[config.mk]
export PLATFORM = asap7
export DESIGN_NAME = ss_scan_ctrl
export DESIGN_NICKNAME = d
export VERILOG_FILES = /design/src/rtl/ss_scan_ctrl.sv
export SDC_FILE = /design/constraint.sdc
export NUM_CORES = 1
export LEC_CHECK = 0
export BUFFER_PORTS_ARGS = -buffer_cell BUFx3_ASAP7_75t_R
export CAP_MARGIN = 10
export CORE_MARGIN = 1
export CORE_UTILIZATION = 50
export CORNER = BC
export CTS_BUF_LIST = BUFx8_ASAP7_75t_R
export CTS_CLUSTER_DIAMETER = 30
export DETAILED_ROUTE_END_ITERATION = 8
export HOLD_SLACK_MARGIN = 5.0
export PLACE_DENSITY_LB_ADDON = 0.08
export SLEW_MARGIN = 20
export SYNTH_ARGS = -nofsm -noshare
export SYNTH_HDL_FRONTEND = slang
export SYNTH_SLANG_ARGS = --single-unit
[constraint.sdc]
# times in ps, capacitances in fF
create_clock -name clk_i -period 380 [get_ports clk_i]
set_input_delay 95 -clock clk_i [delete_from_list [all_inputs] [get_ports clk_i]]
set_output_delay 95 -clock clk_i [all_outputs]
set_load 0.5 [all_outputs]
[src/rtl/ss_scan_ctrl.sv]
// ---------------------------------------------------------------------------
// ss_scan_ctrl
//
// Multiplexed seven-segment display controller. It captures a packed hex value
// from the core and scans it across NUM_DIGITS common-anode digits, one digit
// per slot. Each slot lasts 2^REFRESH_LOG2 clock cycles.
//
// Features:
//   - Tear-free update: new values wait in a pending register and move to the
//     display register only at the frame boundary.
//   - Optional leading-zero blanking.
//   - Per-digit decimal points.
//   - PWM brightness control.
//   - One dark cycle at the start of each slot, so the previous digit's
//     segments do not ghost onto the next anode.
//
// Ports:
//   clk_i         system clock
//   rst_ni        asynchronous reset, active-low
//   value_i       packed hex nibbles; nibble i drives digit i (digit 0 = LSN)
//   load_i        capture value_i/dp_mask_i into the pending registers
//   dp_mask_i     decimal point per digit, 1 = lit
//   blank_lz_i    1 = blank leading-zero digits (digit 0 is never blanked)
//   enable_i      0 = all anodes off; scanning keeps running
//   brightness_i  PWM duty; 0 = dark, all-ones = full on
//   ss_sel_o      anode selects, active-low
//   seg_o         segments {g,f,e,d,c,b,a}, active-low
//   dp_o          decimal point, active-low
//   digit_idx_o   current scan slot
//   frame_tick_o  one-cycle pulse when digit_idx_o wraps to 0
// ---------------------------------------------------------------------------
module ss_scan_ctrl #(
  parameter int unsigned NUM_DIGITS   = 8,
  parameter int unsigned REFRESH_LOG2 = 17,
  parameter int unsigned BRIGHT_W     = 4,
  localparam int unsigned IdxW        = $clog2(NUM_DIGITS)
) (
  input  logic                    clk_i,
  input  logic                    rst_ni,
  input  logic [4*NUM_DIGITS-1:0] value_i,
  input  logic                    load_i,
  input  logic [NUM_DIGITS-1:0]   dp_mask_i,
  input  logic                    blank_lz_i,
  input  logic                    enable_i,
  input  logic [BRIGHT_W-1:0]     brightness_i,
  output logic [NUM_DIGITS-1:0]   ss_sel_o,
  output logic [6:0]              seg_o,
  output logic                    dp_o,
  output logic [IdxW-1:0]         digit_idx_o,
  output logic                    frame_tick_o
);

  // -------------------------------------------------------------------------
  // Scan timing
  // -------------------------------------------------------------------------
  logic [REFRESH_LOG2-1:0] presc_q, presc_d;
  logic [IdxW-1:0]         digit_idx_q, digit_idx_d;
  logic                    frame_tick_q, frame_tick_d;
  logic                    term_cnt;
  logic                    last_digit;
  logic                    frame_wrap;

  assign term_cnt   = &presc_q;
  assign last_digit = (digit_idx_q == IdxW'(NUM_DIGITS - 1));
  assign frame_wrap = term_cnt & last_digit;

  always_comb begin
    presc_d      = presc_q + 1'b1;
    digit_idx_d  = digit_idx_q;
    frame_tick_d = frame_wrap;
    if (term_cnt) begin
      // An explicit wrap is needed when NUM_DIGITS is not a power of two.
      digit_idx_d = last_digit ? '0 : digit_idx_q + 1'b1;
    end
  end

  always_ff @(posedge clk_i or negedge rst_ni) begin
    if (!rst_ni) begin
      presc_q      <= '0;
      digit_idx_q  <= '0;
      frame_tick_q <= 1'b0;
    end else begin
      presc_q      <= presc_d;
      digit_idx_q  <= digit_idx_d;
      frame_tick_q <= frame_tick_d;
    end
  end

  // -------------------------------------------------------------------------
  // Capture: pending -> display at the frame boundary
  // -------------------------------------------------------------------------
  logic [4*NUM_DIGITS-1:0] pend_val_q, pend_val_d;
  logic [NUM_DIGITS-1:0]   pend_dp_q, pend_dp_d;
  logic                    pend_valid_q, pend_valid_d;
  logic [4*NUM_DIGITS-1:0] disp_val_q, disp_val_d;
  logic [NUM_DIGITS-1:0]   disp_dp_q, disp_dp_d;

  always_comb begin
    pend_val_d   = pend_val_q;
    pend_dp_d    = pend_dp_q;
    pend_valid_d = pend_valid_q;
    disp_val_d   = disp_val_q;
    disp_dp_d    = disp_dp_q;
    if (frame_wrap) begin
      pend_valid_d = 1'b0;
      if (load_i) begin
        // A load on the boundary cycle bypasses pending and shows in the new frame.
        pend_val_d = value_i;
        pend_dp_d  = dp_mask_i;
        disp_val_d = value_i;
        disp_dp_d  = dp_mask_i;
      end else if (pend_valid_q) begin
        disp_val_d = pend_val_q;
        disp_dp_d  = pend_dp_q;
      end
    end else if (load_i) begin
      pend_val_d   = value_i;
      pend_dp_d    = dp_mask_i;
      pend_valid_d = 1'b1;
    end
  end

  always_ff @(posedge clk_i or negedge rst_ni) begin
    if (!rst_ni) begin
      pend_val_q   <= '0;
      pend_dp_q    <= '0;
      pend_valid_q <= 1'b0;
      disp_val_q   <= '0;
      disp_dp_q    <= '0;
    end else begin
      pend_val_q   <= pend_val_d;
      pend_dp_q    <= pend_dp_d;
      pend_valid_q <= pend_valid_d;
      disp_val_q   <= disp_val_d;
      disp_dp_q    <= disp_dp_d;
    end
  end

  // -------------------------------------------------------------------------
  // Leading-zero detection
  // -------------------------------------------------------------------------
  // lz_blank[i] is set when nibbles i..NUM_DIGITS-1 are all zero. Digit 0 is
  // never marked, so a zero value still shows a single "0".
  logic [NUM_DIGITS-1:0] lz_blank;
  logic                  zero_run;

  always_comb begin
    lz_blank = '0;
    zero_run = 1'b1;
    for (int i = int'(NUM_DIGITS) - 1; i >= 0; i--) begin
      zero_run    = zero_run & (disp_val_q[4*i +: 4] == 4'h0);
      lz_blank[i] = zero_run & (i != 0);
    end
  end

  // -------------------------------------------------------------------------
  // Current digit select
  // -------------------------------------------------------------------------
  logic [3:0] cur_nib;
  logic       cur_dp;
  logic       cur_lz;

  always_comb begin
    cur_nib = 4'h0;
    cur_dp  = 1'b0;
    cur_lz  = 1'b0;
    for (int unsigned i = 0; i < NUM_DIGITS; i++) begin
      if (digit_idx_q == IdxW'(i)) begin
        cur_nib = disp_val_q[4*i +: 4];
        cur_dp  = disp_dp_q[i];
        cur_lz  = lz_blank[i];
      end
    end
  end

  // -------------------------------------------------------------------------
  // Anode on-condition
  // -------------------------------------------------------------------------
  logic pwm_on;
  logic digit_on;

  // The top BRIGHT_W prescaler bits form the PWM ramp; all-ones brightness
  // forces full on, since the ramp can never compare below it.
  assign pwm_on = (&brightness_i) |
                  (presc_q[REFRESH_LOG2-1 -: BRIGHT_W] < brightness_i);

  // Prescaler 0 is the anti-ghost gap at the start of every slot.
  assign digit_on = enable_i & ~(blank_lz_i & cur_lz) &
                    (presc_q != '0) & pwm_on;

  // -------------------------------------------------------------------------
  // Hex to seven-segment, active-low {g,f,e,d,c,b,a}
  // -------------------------------------------------------------------------
  function automatic logic [6:0] hex_to_seg(input logic [3:0] nib);
    logic [6:0] s;
    case (nib)
      4'h0:    s = 7'h40;
      4'h1:    s = 7'h79;
      4'h2:    s = 7'h24;
      4'h3:    s = 7'h30;
      4'h4:    s = 7'h19;
      4'h5:    s = 7'h12;
      4'h6:    s = 7'h02;
      4'h7:    s = 7'h78;
      4'h8:    s = 7'h00;
      4'h9:    s = 7'h10;
      4'hA:    s = 7'h08;
      4'hB:    s = 7'h03;
      4'hC:    s = 7'h46;
      4'hD:    s = 7'h21;
      4'hE:    s = 7'h06;
      default: s = 7'h0E;
    endcase
    return s;
  endfunction

  // -------------------------------------------------------------------------
  // Registered outputs
  // -------------------------------------------------------------------------
  logic [NUM_DIGITS-1:0] ss_sel_q, ss_sel_d;
  logic [6:0]            seg_q, seg_d;
  logic                  dp_q, dp_d;

  always_comb begin
    ss_sel_d = '1;
    seg_d    = 7'h7F;
    dp_d     = 1'b1;
    if (digit_on) begin
      for (int unsigned i = 0; i < NUM_DIGITS; i++) begin
        ss_sel_d[i] = (digit_idx_q != IdxW'(i));
      end
      seg_d = hex_to_seg(cur_nib);
      dp_d  = ~cur_dp;
    end
  end

  always_ff @(posedge clk_i or negedge rst_ni) begin
    if (!rst_ni) begin
      ss_sel_q <= '1;
      seg_q    <= 7'h7F;
      dp_q     <= 1'b1;
    end else begin
      ss_sel_q <= ss_sel_d;
      seg_q    <= seg_d;
      dp_q     <= dp_d;
    end
  end

  assign ss_sel_o     = ss_sel_q;
  assign seg_o        = seg_q;
  assign dp_o         = dp_q;
  assign digit_idx_o  = digit_idx_q;
  assign frame_tick_o = frame_tick_q;

endmodule

==> flow_metrics.tcl <==
set metrics [dict create \
    drt.antenna.violating_nets 0 \
    p_leak_uw 0.0479 \
    rsz0062_at_grt "false" \
    cts_setup_buffers 0 \
    synth.largest_area_cell "DFFASRHQNx1" \
    htreeDepth 4 \
    hold_class "flip-flop to flip-flop" \
    slew_headroom_pct 46.8 \
    ios 69 \
    finalCritPeriodShare_pct 89.9 \
    viasPerCell 6.54 \
    clockRootBuffer "BUFx8" \
    mappedNetlistArea_sq_um 81.8 \
    first_pass_iters 3 \
    power.density_nw_per_um2 10000 \
    synth-main-ff-cell "DFFASRHQNx1" \
    worstSetupEndpointType "flip-flop" \
    nets 741 \
    ir_worst_vdd_uv 2950 \
    drive_above_1_share_pct 29.5 \
    dieArea_sq_um 219 \
    startpoint_type "flip-flop" \
    cts_buffer_depth 2 \
    synth_warnings 1 \
    drcViolationCount 0 \
    core_area_sq_um 162 \
    synthToLayoutAreaGrowth_pct 19.9 \
    cts_tree "built" \
    clkTransAtPathRegs_ps 11 \
    initial_utilization_pct 50.6 \
    critPathKind "flip-flop to flip-flop" \
    ys_async_sr_fraction_pct 100 \
    hp-start "presc_q[0]$_DFF_PN0_" \
    hpwl_mm 1.04 \
    netlist_instances 509 \
    grt_pass1_wl_mm 2.36 \
    run_status "finished clean" \
    synthTopCellsByArea "DFFASRHQNx1, AO21x1, OA21x2" \
    worstSkewPairLatency_ps 47 \
    max_freq_mhz 2930 \
    die_h_um 14.8 \
    post_cts_resized 0 \
    synth-seq-cells 118 \
    drt_iter0_markers 183 \
    synth.distinct_cells 34 \
    synth_seq_area_share_pct 54.7 \
    antennaDiodeCount 0 \
    hold_viol 0 \
    reg2reg_slack_ps 39 \
    wirelength_mm 1.45 \
    first_global_vias 4937 \
    holdBufCountCts 0 \
    layout_min_cycle_time_ps 341 \
    yosys.area.top_type_share_pct 54.7 \
    numClockSinks 118 \
    grt_usage_pct 8.59 \
    avgSynthCellArea_sq_um 0.161 \
    final_core_util_pct 60.6 \
    fin_setup_tns_ps 0 \
    place_congestion 0.563 \
    grt_max_degree 81 \
    hold-worst-slack_ps 43.7 \
    wl_per_cell_um 1.81 \
    die_x_um 14.8 \
    critical_path.reg2reg.startpoint "presc_q[0]$_DFF_PN0_" \
    io_buffers 68 \
    arrival_ps 374 \
    holdPathEnd "presc_q[0]$_DFF_PN0_" \
    cts-buffers-inserted 17 \
    vias 5227 \
    hold_depth 0 \
    path_max_fanout 27 \
    skew_ps 3.03 \
    tightest_slew_ps 170 \
    worstReg2RegEnd "disp_val_q[29]$_DFFE_PN0P_" \
    r2r_cells 8 \
    setup_violations 0 \
    grt-ovfl-total 0 \
    cp.required_ps 412 \
    slew_viol_final 0 \
    drv_cap 0 \
    rows 47 \
]
==> routing by layer <==
metal,wire length (um),GRT usage (%),vias to the layer above
M7,0,0,-
M2,563,20.2,2935
M3,723,16.3,260
M6,0,0,0
M1,-,-,1973
M4,106,2.66,59
M5,55,3.36,0
==> synthesized netlist by cell type (2+ instances only) <==
cell type    number
OAI21x1          10
NAND2x1          47
OR3x1            29
XOR2x2           11
NOR2x1           50
INVx1            25
AND4x1           11
OA21x2           46
AO221x1           4
OR2x2             9
AO21x1           63
BUFx12f           4
AND3x1            8
OA22x2            3
BUFx2            20
AND5x1            4
OR4x1             3
AND2x2           21
DFFASRHQNx1     118
XNOR2x2           3
BUFx3             4
OA211x2           3
OAI22x1           2
==> critical path: stages (launching register included) <==
cell,delay [ps]
DFFASRHQNx1,56
OR5x1,45
OR4x1,37
OR3x2,34
OR4x1,41
OR3x2,45
BUFx6f,28
NAND2x1,13
OA21x2,17
==> cells by family after synthesis <==
group | synth area share [%]
AND/OR/NAND/NOR | 20.5
AO/OA/AOI/OAI | 16.9
flip-flops | 54.7
buffers and inverters | 5.01
XOR/XNOR | 2.75
other | 0.0535
==> state kept, by name, summed over array words and instances (netlist names) <==
name          flops
frame_tick_o      1
dp_o              1
pend_val_q       32
pend_dp_q         8
digit_idx_o       3
disp_dp_q         8
ss_sel_o          8
pend_valid_q      1
disp_val_q       32
seg_o             7
presc_q          17
==> placed cells by master, fill, tap and decap left out, drive strengths merged, types with 2 or more instances in the layout <==
cell	count
AO21	63
NOR2	50
XOR2	11
INV	37
TIEHI	118
OAI22	2
OA211	3
NAND2	47
OR3	30
XNOR2	3
AND4	11
AO221	4
BUF	96
OA21	46
AND2	21
AND3	8
DFFASRHQN	118
OAI21	10
OR4	3
OA22	3
AND5	4
OR2	9
==> worst max path at each step <==
stage | from | endpoint | depth (start not counted)
finish | presc_q[0]$_DFF_PN0_ | disp_val_q[29]$_DFFE_PN0P_ | 8
global route | presc_q[0]$_DFF_PN0_ | disp_val_q[29]$_DFFE_PN0P_ | 8
global placement | presc_q[0]$_DFF_PN0_ | disp_val_q[24]$_DFFE_PN0P_ | 8
floorplan | presc_q[0]$_DFF_PN0_ | disp_val_q[17]$_DFFE_PN0P_ | 9
detailed placement | presc_q[0]$_DFF_PN0_ | disp_val_q[29]$_DFFE_PN0P_ | 8
CTS | presc_q[0]$_DFF_PN0_ | disp_val_q[29]$_DFFE_PN0P_ | 8
==> report_power, final <==
part           switching, uW  internal (uW)
combinational           61.7           60.6
sequential              18.5            396
clock                    195            252
==> cell type report <==
| cell class | instances | area (sq um) |
|---|---|---|
| Clock inverter | 12 | 0.933 |
| Clock buffer | 20 | 3.50 |
| Tap cell | 94 | 2.74 |
| Sequential cell | 118 | 44.7 |
| Tie cell | 118 | 5.16 |
| Inverter | 25 | 1.09 |
| Multi-Input combinational cell | 336 | 32.9 |
| Timing Repair Buffer | 76 | 6.94 |
| Fill cell | 837 | 63.7 |
==> metrics by stage <==
step	instance area [sq um]	power [uW]	setup WS (ps)	std cells
6_report	98.0	983	38.6	799
4_1_cts	98.0	989	42.7	799
2_1_floorplan	86.9	504	78.0	626
3_3_place_gp	93.6	542	49.0	767
3_5_place_dp	93.6	543	46.2	767
5_1_grt	98.0	1010	32.0	799
Note: power is estimated with default switching activity, not from simulation.
